`src/rtl/heartbeat_health_monitor.sv`:
```
// Heartbeat health monitor: classifies beat intervals as good/late/timeout and
// walks an INIT/OK/WARN/FAULT health state with confirm/recover hysteresis.
module heartbeat_health_monitor #(
  parameter int unsigned WARN_CYCLES    = 37500000,
  parameter int unsigned TIMEOUT_CYCLES = 50000000,
  parameter int          CNT_W          = 26,
  parameter int unsigned CONFIRM_N      = 3,
  parameter int unsigned RECOVER_N      = 4
) (
  input  logic       clk,
  input  logic       rst,
  input  logic       hb_in,
  output logic       ok_on,
  output logic       warn_blink_en,
  output logic       fault_blink_en,
  output logic [1:0] state_code,
  output logic [7:0] fault_count
);

  localparam int unsigned HYST_MAX = (CONFIRM_N > RECOVER_N) ? CONFIRM_N : RECOVER_N;
  localparam int          HYST_W   = $clog2(HYST_MAX + 1);

  localparam logic [1:0] S_INIT  = 2'b00;
  localparam logic [1:0] S_OK    = 2'b01;
  localparam logic [1:0] S_WARN  = 2'b10;
  localparam logic [1:0] S_FAULT = 2'b11;

  localparam logic [CNT_W-1:0]  WARN_LIM  = CNT_W'(WARN_CYCLES);
  localparam logic [CNT_W-1:0]  TMO_LAST  = CNT_W'(TIMEOUT_CYCLES - 1);
  localparam logic [HYST_W-1:0] CONFIRM_V = HYST_W'(CONFIRM_N);
  localparam logic [HYST_W-1:0] RECOVER_V = HYST_W'(RECOVER_N);

  logic              r_sync1, r_sync2, r_sync3;
  logic [CNT_W-1:0]  r_ivl;
  logic [1:0]        r_state;
  logic [HYST_W-1:0] r_badCnt, r_goodCnt;
  logic              r_okOn, r_warnEn, r_faultEn;
  logic [7:0]        r_faultCnt;

  logic              w_beat, w_isGood, w_isLate, w_timeout;
  logic [1:0]        w_stateNxt;
  logic [HYST_W-1:0] w_badNxt, w_goodNxt, w_badInc, w_goodInc;

  // hb_in is asynchronous: two flops to resolve metastability, a third for the edge
  always_ff @(posedge clk or posedge rst) begin
    if (rst) begin
      r_sync1 <= 1'b0;
      r_sync2 <= 1'b0;
      r_sync3 <= 1'b0;
    end else begin
      r_sync1 <= hb_in;
      r_sync2 <= r_sync1;
      r_sync3 <= r_sync2;
    end
  end

  assign w_beat    = r_sync2 & ~r_sync3;
  assign w_isGood  = w_beat & (r_ivl <= WARN_LIM);
  assign w_isLate  = w_beat & (r_ivl > WARN_LIM);
  assign w_timeout = ~w_beat & (r_ivl == TMO_LAST);
  assign w_badInc  = r_badCnt + HYST_W'(1);
  assign w_goodInc = r_goodCnt + HYST_W'(1);

  always_ff @(posedge clk or posedge rst) begin
    if (rst)                      r_ivl <= '0;
    else if (w_beat || w_timeout) r_ivl <= '0;
    else                          r_ivl <= r_ivl + CNT_W'(1);
  end

  always_comb begin
    w_stateNxt = r_state;
    w_badNxt   = r_badCnt;
    w_goodNxt  = r_goodCnt;
    case (r_state)
      S_INIT: begin
        if (w_isGood)       w_stateNxt = S_OK;
        else if (w_isLate)  w_stateNxt = S_WARN;
        else if (w_timeout) w_stateNxt = S_FAULT;
      end
      S_OK: begin
        if (w_timeout) w_stateNxt = S_FAULT;
        else if (w_isLate) begin
          if (w_badInc == CONFIRM_V) w_stateNxt = S_WARN;
          else                       w_badNxt   = w_badInc;
        end else if (w_isGood) w_badNxt = '0;
      end
      S_WARN: begin
        if (w_timeout) w_stateNxt = S_FAULT;
        else if (w_isGood) begin
          if (w_goodInc == RECOVER_V) w_stateNxt = S_OK;
          else                        w_goodNxt  = w_goodInc;
        end else if (w_isLate) w_goodNxt = '0;
      end
      default: begin
        // FAULT only ever recovers one level, to WARN
        if (w_isGood) begin
          if (w_goodInc == RECOVER_V) w_stateNxt = S_WARN;
          else                        w_goodNxt  = w_goodInc;
        end else if (w_isLate || w_timeout) w_goodNxt = '0;
      end
    endcase
    if (w_stateNxt != r_state) begin
      w_badNxt  = '0;
      w_goodNxt = '0;
    end
  end

  always_ff @(posedge clk or posedge rst) begin
    if (rst) begin
      r_state   <= S_INIT;
      r_badCnt  <= '0;
      r_goodCnt <= '0;
    end else begin
      r_state   <= w_stateNxt;
      r_badCnt  <= w_badNxt;
      r_goodCnt <= w_goodNxt;
    end
  end

  // Outputs decode the next state so they switch on the same edge as r_state
  always_ff @(posedge clk or posedge rst) begin
    if (rst) begin
      r_okOn     <= 1'b0;
      r_warnEn   <= 1'b0;
      r_faultEn  <= 1'b0;
      r_faultCnt <= 8'd0;
    end else begin
      r_okOn    <= (w_stateNxt == S_OK);
      r_warnEn  <= (w_stateNxt == S_WARN);
      r_faultEn <= (w_stateNxt == S_FAULT);
      if ((w_stateNxt == S_FAULT) && (r_state != S_FAULT) && (r_faultCnt != 8'hFF))
        r_faultCnt <= r_faultCnt + 8'd1;
    end
  end

  assign ok_on          = r_okOn;
  assign warn_blink_en  = r_warnEn;
  assign fault_blink_en = r_faultEn;
  assign state_code     = r_state;
  assign fault_count    = r_faultCnt;

endmodule

```
`config.mk`:
```
export PLATFORM = ihp-sg13g2
export DESIGN_NAME = heartbeat_health_monitor
export DESIGN_NICKNAME = d
export VERILOG_FILES = /design/src/rtl/heartbeat_health_monitor.sv
export SDC_FILE = /design/constraint.sdc
export NUM_CORES = 1
export LEC_CHECK = 0
export BUFFER_PORTS_ARGS = -buffer_cell sg13g2_buf_2
export CORE_MARGIN = 20
export CORE_UTILIZATION = 30
export DETAILED_ROUTE_END_ITERATION = 12
export PLACE_DENSITY = 0.58
export SLEW_MARGIN = 15
export SYNTH_ARGS = -nofsm -noshare
export SYNTH_HDL_FRONTEND = slang
export SYNTH_SLANG_ARGS = --single-unit
```
`constraint.sdc`:
```
create_clock -name clk -period 1.86 [get_ports clk]
set_clock_uncertainty 0.05 [all_clocks]
set_input_delay 0.558 -clock clk [delete_from_list [all_inputs] [get_ports clk]]
set_output_delay 0.558 -clock clk [all_outputs]
set_load 0.1 [all_outputs]
```
==> impl_metrics.env, run 1 <==
export IMPL_comb_power_share=0.036
export IMPL_clock_path_buffers=2
export IMPL_dr_wl_metal3_um=3150
export IMPL_fin_ws_ns=0.118
export IMPL_path_cells="and4_2 > nand4_1 > a21o_1 > a21o_1 > a221oi_1 > buf_2 > nand4_1 > xnor2_1"
export IMPL_die_x_um=162
export IMPL_switching_share=0.146
export IMPL_gr_max_usage_layer="Metal2"
export IMPL_grt_pass1_vias=1898
export IMPL_insertion_delay_ns=0.24
export IMPL_r2r_end="fault_count[2]$_DFFE_PP0P_"
export IMPL_slew_headroom=0.894
export IMPL_syn_cell_area_um2=4430
export IMPL_rsz0062_at_grt="false"
export IMPL_cts_hold_buffers_added=0
export IMPL_grt_use_metal3=0.0645
export IMPL_grt_max_degree=9
export IMPL_min_path_type="flip-flop to flip-flop"
export IMPL_crit_slowest_cell="and4_2"
export IMPL_firstDrtPassIters=4
export IMPL_routed_wl_um=6790
export IMPL_critPathKind="flip-flop to flip-flop"
export IMPL_layout_common_cells="dfrbpq_1 (48), nor2_1 (35), nand2_1 (20)"
export IMPL_place_congestion=0.482
export IMPL_finalPower_mw=1.91
export IMPL_vias_per_cell=6.26
export IMPL_start_util=0.313
export IMPL_post_synth_cell_area_avg_um2=17.5
export IMPL_slew_viol_final=0
export IMPL_port_buffers=15
export IMPL_cts_root_buf="buf_4"
export IMPL_reg2reg_from="r_ivl[5]$_DFF_PP0_"
export IMPL_ioPinCount=16
export IMPL_ys_types=29
export IMPL_period_needed_ns=1.74
export IMPL_tightest_slew_ns=0.265
export IMPL_fin_util=0.338
export IMPL_drv_fanout=0
export IMPL_overflow=0
export IMPL_worstPathRequired_ns=1.93
export IMPL_taps=0
export IMPL_r2r_worst_path_cells=8
export IMPL_yosys_area_top_type="dfrbpq_1"
export IMPL_post_drt_wl_per_cell_um=23.2
export IMPL_nNetsFinal=297
export IMPL_yosysSeqAreaShare=0.530
export IMPL_p_switching_mw=0.278
export IMPL_intPower_mw=1.63
export IMPL_core_area_um2=14200
export IMPL_syn_num_nets=257
export IMPL_seq_power_share=0.756
export IMPL_wl_metal4_um=42
export IMPL_critical_path_max_stage_delay_ns=0.24
export IMPL_antenna_cells=0
export IMPL_dp_cells=281
export IMPL_hold_viol=0
export IMPL_max_freq_mhz=574
export IMPL_cts_tree="done"
export IMPL_synth_top_area_share=0.530
export IMPL_die_h_um=162
export IMPL_antenna_found_initial=0
export IMPL_die_area_um2=26100
export IMPL_finalCritPeriodShare=0.937
export IMPL_min_to="r_sync2$_DFF_PP0_"
export IMPL_cp_end_kind="flip-flop"
export IMPL_setup_viol=0
export IMPL_dpl_hpwl_um=4960
export IMPL_grtUsagemetal2=0.0856
export IMPL_final_area_um2=4790
export IMPL_grt_util_all_layers=0.0370
export IMPL_drtIter0Drc=85
export IMPL_drive_gt1_frac=0.110
export IMPL_holdWs_ns=0.146
export IMPL_htree_num_levels=3
export IMPL_yosys_warnings=1
export IMPL_r2r_setup_slack_ns=0.12
export IMPL_rows=31
export IMPL_crit_buf_inv=1
export IMPL_finalNonFillerCells=292
export IMPL_peakVddDrop_uv=3130
export IMPL_area_growth_synth_to_final_pct=8.06
export IMPL_power_density_nw_per_um2=399
export IMPL_grt_use_metal4=0
export IMPL_hold_depth=0
export IMPL_vias=1828
export IMPL_clkTransAtPathRegs_ns=0.05
export IMPL_cts_sinks=48
export IMPL_fillers=914
export IMPL_synth_area_leaders="dfrbpq_1 (53%), nor2_1 (5.7%), xnor2_1 (5.2%), xor2_1 (4.9%), nand4_1 (3.4%)"
export IMPL_crit_family="compound AO/OA/AOI/OAI gates"
export IMPL_drt_metal2_wl_um=3590
export IMPL_grt_pass1_wl_um=11000
export IMPL_fin_setup_tns_ns=0
export IMPL_post_cts_resized=0
export IMPL_hp_start="r_sync1$_DFF_PP0_"
export IMPL_cts_made_buffers=9
export IMPL_critPathMaxFanout=8
export IMPL_leakagePower_nw=603
export IMPL_drcViolationCount=0
export IMPL_crit_arrival_ns=1.81
export IMPL_p_clk_frac=0.208
export IMPL_ys_ff_latch=48
export IMPL_postSynthCellCount=254
export IMPL_status="finished, final reports clean"
export IMPL_cp_start_kind="flip-flop"
export IMPL_final_common_cell="dfrbpq_1"
export IMPL_placed_area_um2=4640
export IMPL_place_ws_ns=0.0808
export IMPL_antenna_left=0
export IMPL_cap_viol_max_count=0
-- flip-flops by register name (all words and copies together) (netlist names) --
register,cells
state_code,2
r_ivl,26
fault_count,8
r_goodCnt,3
fault_blink_en,1
r_sync3,1
r_sync1,1
r_sync2,1
r_badCnt,3
warn_blink_en,1
ok_on,1
-- per-layer routing --
| metal | share of wire | vias up |
|---|---|---|
| Metal1 | - | 989 |
| Metal2 | 0.53 | 823 |
| Metal3 | 0.46 | 16 |
| Metal4 | 0.0062 | 0 |
| Metal5 | 0 | - |
-- kinds of logic after synthesis --
kind of cell / share of synthesized area
AO/OA/AOI/OAI: 0.0696
XOR/XNOR: 0.102
buffers and inverters: 0.0332
flip-flops: 0.530
multiplexers: 0.00409
AND/OR/NAND/NOR: 0.261
-- cells in the mapped netlist --
cell	count
and3_1	3
o21ai_1	11
a21oi_1	11
nor4_1	2
nor3_1	6
and4_2	3
buf_4	4
mux2_1	1
xnor2_1	16
xor2_1	15
nor2_1	35
a21o_1	4
buf_1	2
buf_2	1
dfrbpq_1	48
nand2_1	20
nand3b_1	2
a221oi_1	4
and2_1	9
nand2b_1	5
or2_1	3
nand3_1	11
nor2b_1	4
nand4_1	14
and4_1	3
inv_1	12
or4_1	1
or3_1	2
nor4_2	2
-- area by class of cell --
cell class	instances	area [µm²]	share of cell area
Timing Repair Buffer	36	308	0.0644
Clock buffer	9	131	0.0273
Multi-Input combinational cell	187	1930	0.404
Sequential cell	48	2350	0.491
Inverter	12	65.3	0.0136
-- power groups by stage --
stage / Clock (mW) / Sequential, mW / Combinational [mW]
global route: 0.453 / 1.45 / 0.0794
floorplan: 0 / 1.46 / 0.0480
global placement: 0 / 1.46 / 0.0697
finish: 0.397 / 1.45 / 0.0688
detailed placement: 0 / 1.46 / 0.0701
CTS: 0.416 / 1.44 / 0.0708
-- how the worst max path moves through the flow --
stage	startpoint	end	slack, ns	cells after the start
after floorplan	rst	fault_blink_en$_DFF_PP0_	0.21	1
after global placement	r_ivl[5]$_DFF_PP0_	fault_count[1]$_DFFE_PP0P_	0.14	8
after detailed placement	r_ivl[5]$_DFF_PP0_	fault_count[1]$_DFFE_PP0P_	0.08	8
after CTS	r_ivl[5]$_DFF_PP0_	fault_count[1]$_DFFE_PP0P_	0.07	8
after global routing	r_ivl[5]$_DFF_PP0_	fault_count[1]$_DFFE_PP0P_	0.02	8
final	r_ivl[5]$_DFF_PP0_	fault_count[2]$_DFFE_PP0P_	0.12	8
-- timing repair --
action / in CTS / in global routing
setup buffers: 0 / 2
endpoints found under the setup margin: 0 / 5
hold endpoints to repair: 0 / 0
-- worst register-to-register path, delay by kind of cell (launching register included) --
family	cells	stage delay (ns)
XOR/XNOR	1	0.12
AND/OR/NAND/NOR	3	0.52
buffers and inverters	1	0.17
flip-flops	1	0.23
AO/OA/AOI/OAI	3	0.53
No activity file was read; power rests on OpenSTA's default activity.
==> inputs of run 2 (changes only) <==
--- a/config.mk
+++ b/config.mk
@@ -6,10 +6,12 @@
 export NUM_CORES = 1
 export LEC_CHECK = 0
 export BUFFER_PORTS_ARGS = -buffer_cell sg13g2_buf_2
+export CELL_PAD_IN_SITES_DETAIL_PLACEMENT = 1
+export CELL_PAD_IN_SITES_GLOBAL_PLACEMENT = 2
 export CORE_MARGIN = 20
 export CORE_UTILIZATION = 30
 export DETAILED_ROUTE_END_ITERATION = 12
-export PLACE_DENSITY = 0.58
+export PLACE_DENSITY = 0.74
 export SLEW_MARGIN = 15
 export SYNTH_ARGS = -nofsm -noshare
 export SYNTH_HDL_FRONTEND = slang
==> impl_metrics.env, run 2 (synthesis results as in run 1) <==
export IMPL_cts_tree="done"
export IMPL_routed_wl_um=7320
export IMPL_multi_input_area_um2=1950
export IMPL_cts_sinks=48
export IMPL_crit_arrival_ns=1.82
export IMPL_status="finished, final reports clean"
export IMPL_nNetsFinal=307
export IMPL_reg2reg_from="r_ivl[6]$_DFF_PP0_"
export IMPL_largest_reg_flops=26
export IMPL_area_growth_synth_to_final_pct=9.78
export IMPL_port_buffers=15
export IMPL_cp_end_kind="flip-flop"
export IMPL_final_common_cell="dfrbpq_1"
export IMPL_die_x_um=162
export IMPL_ff_latch_area_um2=2350
export IMPL_fin_setup_tns_ns=0
export IMPL_grt_pass1_vias=2018
export IMPL_drt_metal2_wl_um=3980
export IMPL_rows=31
export IMPL_hp_start="r_sync1$_DFF_PP0_"
export IMPL_critPathMaxFanout=7
export IMPL_antenna_left=0
export IMPL_tightest_slew_ns=0.290
export IMPL_dpl_hpwl_um=5620
export IMPL_critPathKind="flip-flop to flip-flop"
export IMPL_power_density_nw_per_um2=392
export IMPL_hold_depth=0
export IMPL_slew_headroom=0.884
export IMPL_period_needed_ns=1.76
export IMPL_place_congestion=0.473
export IMPL_die_area_um2=26100
export IMPL_layout_common_cells="dfrbpq_1 (48), nor2_1 (35), buf_1 (27)"
export IMPL_post_drt_wl_per_cell_um=24.2
export IMPL_r2r_setup_slack_ns=0.1
export IMPL_r2r_end="fault_count[0]$_DFFE_PP0P_"
export IMPL_clock_path_buffers=2
export IMPL_setup_viol=0
export IMPL_rsz0062_at_grt="true"
export IMPL_antenna_found_initial=0
export IMPL_grt_max_degree=9
export IMPL_hold_viol=0
export IMPL_finalPower_mw=1.91
export IMPL_min_to="r_sync2$_DFF_PP0_"
export IMPL_drive_gt1_frac=0.113
export IMPL_finalCritPeriodShare=0.946
export IMPL_max_freq_mhz=568
export IMPL_taps=0
export IMPL_drcViolationCount=0
export IMPL_grt_util_all_layers=0.0402
export IMPL_die_h_um=162
export IMPL_ioPinCount=16
export IMPL_wl_metal4_um=55
export IMPL_grt_pass1_wl_um=12200
export IMPL_finalNonFillerCells=302
export IMPL_worstPathRequired_ns=1.92
export IMPL_cp_start_kind="flip-flop"
export IMPL_clkTransAtPathRegs_ns=0.04
export IMPL_fillers=998
export IMPL_r2r_worst_path_cells=9
export IMPL_core_area_um2=14200
export IMPL_insertion_delay_ns=0.23
export IMPL_drtIter0Drc=53
export IMPL_min_path_type="flip-flop to flip-flop"
export IMPL_cts_made_buffers=9
export IMPL_regMostFlops="r_ivl"
export IMPL_overflow=0
export IMPL_firstDrtPassIters=4
export IMPL_start_util=0.313
export IMPL_cap_viol_max_count=0
export IMPL_cts_root_buf="buf_4"
export IMPL_peakVddDrop_uv=3140
export IMPL_drv_fanout=0
export IMPL_dr_wl_metal3_um=3250
export IMPL_dp_cells=286
export IMPL_antenna_cells=0
export IMPL_slew_viol_final=0
export IMPL_htree_num_levels=3
export IMPL_leakagePower_nw=577
export IMPL_vias_per_cell=6.08
export IMPL_vias=1835
==> run 2: cell types whose count changed in the layout (fill, tap and decap cells not counted) <==
cell / previous run / this run
buf_1: 18 / 27
buf_2: 17 / 18
buf_4: 9 / 10
buf_8: 1 / 0
nor4_1: 2 / 1
nor4_2: 2 / 3
==> run 2: final cells by class <==
type                    count  share of cell area
clock buffers               9              0.0268
flip-flops and latches     48               0.483
multi-input cells         187               0.400
inverters                  12              0.0134
repair buffers             46              0.0768
==> run 2: critical path: stages, from the launching register on <==
cell and delay, ns:
dfrbpq_1 0.22, and4_2 0.24, nand4_1 0.14, a21o_1 0.17, a21o_1 0.14, a221oi_1 0.22
buf_2 0.17, buf_1 0.10, nand3_1 0.09, xnor2_1 0.11
==> run 2: power by group <==
part           internal [mW]  total (mW)  switching (mW)
registers               1.43        1.45          0.0231
logic                 0.0303      0.0704          0.0402
clock network          0.178       0.390           0.212
==> run 2: metal layers <==
metal,part of all wire,vias to the layer above,global-route usage
Metal1,-,1012,-
Metal2,0.54,812,0.0954
Metal3,0.44,9,0.0685
Metal4,0.0075,2,0
Metal5,0.0046,-,0
==> run 2: worst max path at each step <==
stage                       start                    endpoint  slack, ns  cells after the start
6_report       r_ivl[6]$_DFF_PP0_  fault_count[0]$_DFFE_PP0P_        0.1                      9
2_1_floorplan                 rst    fault_blink_en$_DFF_PP0_       0.21                      1
3_3_place_gp   r_ivl[5]$_DFF_PP0_  fault_count[2]$_DFFE_PP0P_       0.12                      8
5_1_grt        r_ivl[8]$_DFF_PP0_  fault_count[2]$_DFFE_PP0P_      -0.03                      8
4_1_cts        r_ivl[5]$_DFF_PP0_  fault_count[2]$_DFFE_PP0P_       0.04                      8
3_5_place_dp   r_ivl[5]$_DFF_PP0_  fault_count[2]$_DFFE_PP0P_       0.08                      8
==> run 2: what timing repair did <==
| item | 4_1_cts | 5_1_grt |
|---|---|---|
| resized for setup | 0 | 3 |
| setup buffers | 0 | 7 |
| endpoints found under the hold margin | 0 | 0 |
| endpoints found under the setup margin | 0 | 10 |
| hold buffers | 0 | 0 |
==> run 2: metrics by stage <==
stage | area, µm² | hold WS [ns] | util | setup slack [ns]
3_3_place_gp | 4670 | 0.134 | 0.329 | 0.124
3_5_place_dp | 4670 | 0.136 | 0.329 | 0.0776
2_1_floorplan | 4430 | 0.134 | - | 0.205
6_report | 4870 | 0.148 | 0.343 | 0.0995
4_1_cts | 4800 | 0.149 | 0.339 | 0.0431
5_1_grt | 4870 | 0.161 | 0.343 | -0.0350
==> inputs of run 3 (changes only) <==
==> constraint.sdc (replaced) <==
create_clock -name clk -period 1.75 [get_ports clk]
set_clock_uncertainty 0.05 [all_clocks]
set_input_delay 0.525 -clock clk [delete_from_list [all_inputs] [get_ports clk]]
set_output_delay 0.525 -clock clk [all_outputs]
set_load 0.1 [all_outputs]
==> impl_metrics.env, run 3 (synthesis results as in run 1) <==
export IMPL_period_needed_ns=1.68
export IMPL_cts_root_buf="buf_4"
export IMPL_firstDrtPassIters=4
export IMPL_leakagePower_nw=564
export IMPL_drtIter0Drc=52
export IMPL_antenna_cells=0
export IMPL_seq_power_share=0.746
export IMPL_switching_share=0.148
export IMPL_power_density_nw_per_um2=417
export IMPL_slew_viol_final=0
export IMPL_start_util=0.313
export IMPL_worstPathRequired_ns=1.82
export IMPL_grt_util_all_layers=0.0414
export IMPL_multi_input_area_um2=1950
export IMPL_rows=31
export IMPL_comb_power_share=0.051
export IMPL_intPower_mw=1.76
export IMPL_cts_hold_buffers_added=0
export IMPL_htree_num_levels=3
export IMPL_dp_cells=293
export IMPL_routed_wl_um=7640
export IMPL_ioPinCount=16
export IMPL_layout_common_cells="dfrbpq_1 (40), nor2_1 (35), buf_1 (35)"
export IMPL_status="finished, final reports clean"
export IMPL_wl_metal4_um=72
export IMPL_min_path_type="flip-flop to flip-flop"
export IMPL_p_clk_frac=0.204
export IMPL_crit_arrival_ns=1.75
export IMPL_port_buffers=15
export IMPL_place_congestion=0.474
export IMPL_cp_start_kind="flip-flop"
export IMPL_antenna_left=0
export IMPL_place_ws_ns=0.0402
export IMPL_vias_per_cell=6.24
export IMPL_finalNonFillerCells=310
export IMPL_largest_reg_flops=26
export IMPL_hold_viol=0
export IMPL_nNetsFinal=315
export IMPL_cts_tree="done"
export IMPL_grt_max_degree=9
export IMPL_slew_headroom=0.896
export IMPL_cp_end_kind="flip-flop"
export IMPL_p_switching_mw=0.306
export IMPL_die_x_um=162
export IMPL_dr_wl_metal3_um=3500
export IMPL_fillers=1016
export IMPL_grt_pass1_wl_um=12400
export IMPL_max_freq_mhz=594
export IMPL_drive_gt1_frac=0.135
export IMPL_die_area_um2=26100
export IMPL_hold_depth=0
export IMPL_overflow=0
export IMPL_vias=1934
export IMPL_antenna_found_initial=0
export IMPL_cap_viol_max_count=0
export IMPL_post_drt_wl_per_cell_um=24.7
export IMPL_area_growth_synth_to_final_pct=12.0
export IMPL_critPathKind="flip-flop to flip-flop"
export IMPL_taps=0
export IMPL_r2r_worst_path_cells=8
export IMPL_setup_viol=0
export IMPL_drt_metal2_wl_um=4070
export IMPL_clkTransAtPathRegs_ns=0.05
export IMPL_dpl_hpwl_um=5700
export IMPL_grt_pass1_vias=2067
export IMPL_cts_sinks=48
export IMPL_drv_fanout=0
export IMPL_ff_latch_area_um2=2370
export IMPL_fin_setup_tns_ns=0
export IMPL_finalCritPeriodShare=0.962
export IMPL_drcViolationCount=0
export IMPL_regMostFlops="r_ivl"
export IMPL_critPathMaxFanout=8
export IMPL_core_area_um2=14200
export IMPL_insertion_delay_ns=0.23
export IMPL_die_h_um=162
export IMPL_clock_path_buffers=2
export IMPL_fin_ws_ns=0.0666
export IMPL_cts_made_buffers=9
export IMPL_peakVddDrop_uv=2750
export IMPL_final_common_cell="dfrbpq_1"
export IMPL_rsz0062_at_grt="true"
export IMPL_tightest_slew_ns=0.261
## run 3: path summary, 6_finish.rpt
path / from / to / slack [ns]
max: r_ivl[12]$_DFF_PP0_ / fault_count[1]$_DFFE_PP0P_ / 0.07
min in group asynchronous: rst / ok_on$_DFF_PP0_ / 0.59
min reg2reg: r_sync1$_DFF_PP0_ / r_sync2$_DFF_PP0_ / 0.15
min: r_sync1$_DFF_PP0_ / r_sync2$_DFF_PP0_ / 0.15
max in group asynchronous: rst / fault_count[5]$_DFFE_PP0P_ / 0.74
max reg2reg: r_ivl[12]$_DFF_PP0_ / fault_count[1]$_DFFE_PP0P_ / 0.07
## run 3: through the flow
step	hold WS, ns	total power, mW	util	area [µm²]
after CTS	0.150	2.06	0.343	4860
after floorplan	0.134	1.60	-	4430
after detailed placement	0.137	1.64	0.334	4730
final	0.149	2.07	0.350	4960
after global placement	0.135	1.64	0.334	4730
after global routing	0.150	2.14	0.350	4960
## run 3: power by group through the flow
stage / clock network [mW] / registers [mW] / logic, mW
2_1_floorplan: 0 / 1.55 / 0.0511
3_3_place_gp: 0 / 1.55 / 0.0862
3_5_place_dp: 0 / 1.55 / 0.0860
4_1_cts: 0.440 / 1.53 / 0.0864
5_1_grt: 0.475 / 1.54 / 0.119
6_report: 0.421 / 1.54 / 0.105
## run 3: repair_timing
item | CTS | global route
setup endpoints to repair | 0 | 11
hold endpoints to repair | 0 | 0
setup buffers | 0 | 8
resized for setup | 0 | 11
## run 3: layer usage
metal   global-route usage  part of all wire  vias up
Metal2               0.101              0.53      895
Metal3              0.0680              0.46       12
Metal4                   0            0.0094        0
Metal1                   -                 -     1027
Metal5                   0                 0        -
## run 3: cell type report
cell class	instances	share of cell area
clock buffer	9	0.0263
inverter	12	0.0132
sequential	48	0.477
multi-input combinational	187	0.392
timing repair buffer	54	0.0918
## run 3: worst max-delay path: stages, from the launching register on
cell and delay, ns:
dfrbpq_1 0.23, and4_2 0.22, nand4_1 0.15, a21o_1 0.18
a21o_1 0.14, a221oi_1 0.19, buf_2 0.17, nand4_1 0.13
xnor2_1 0.11
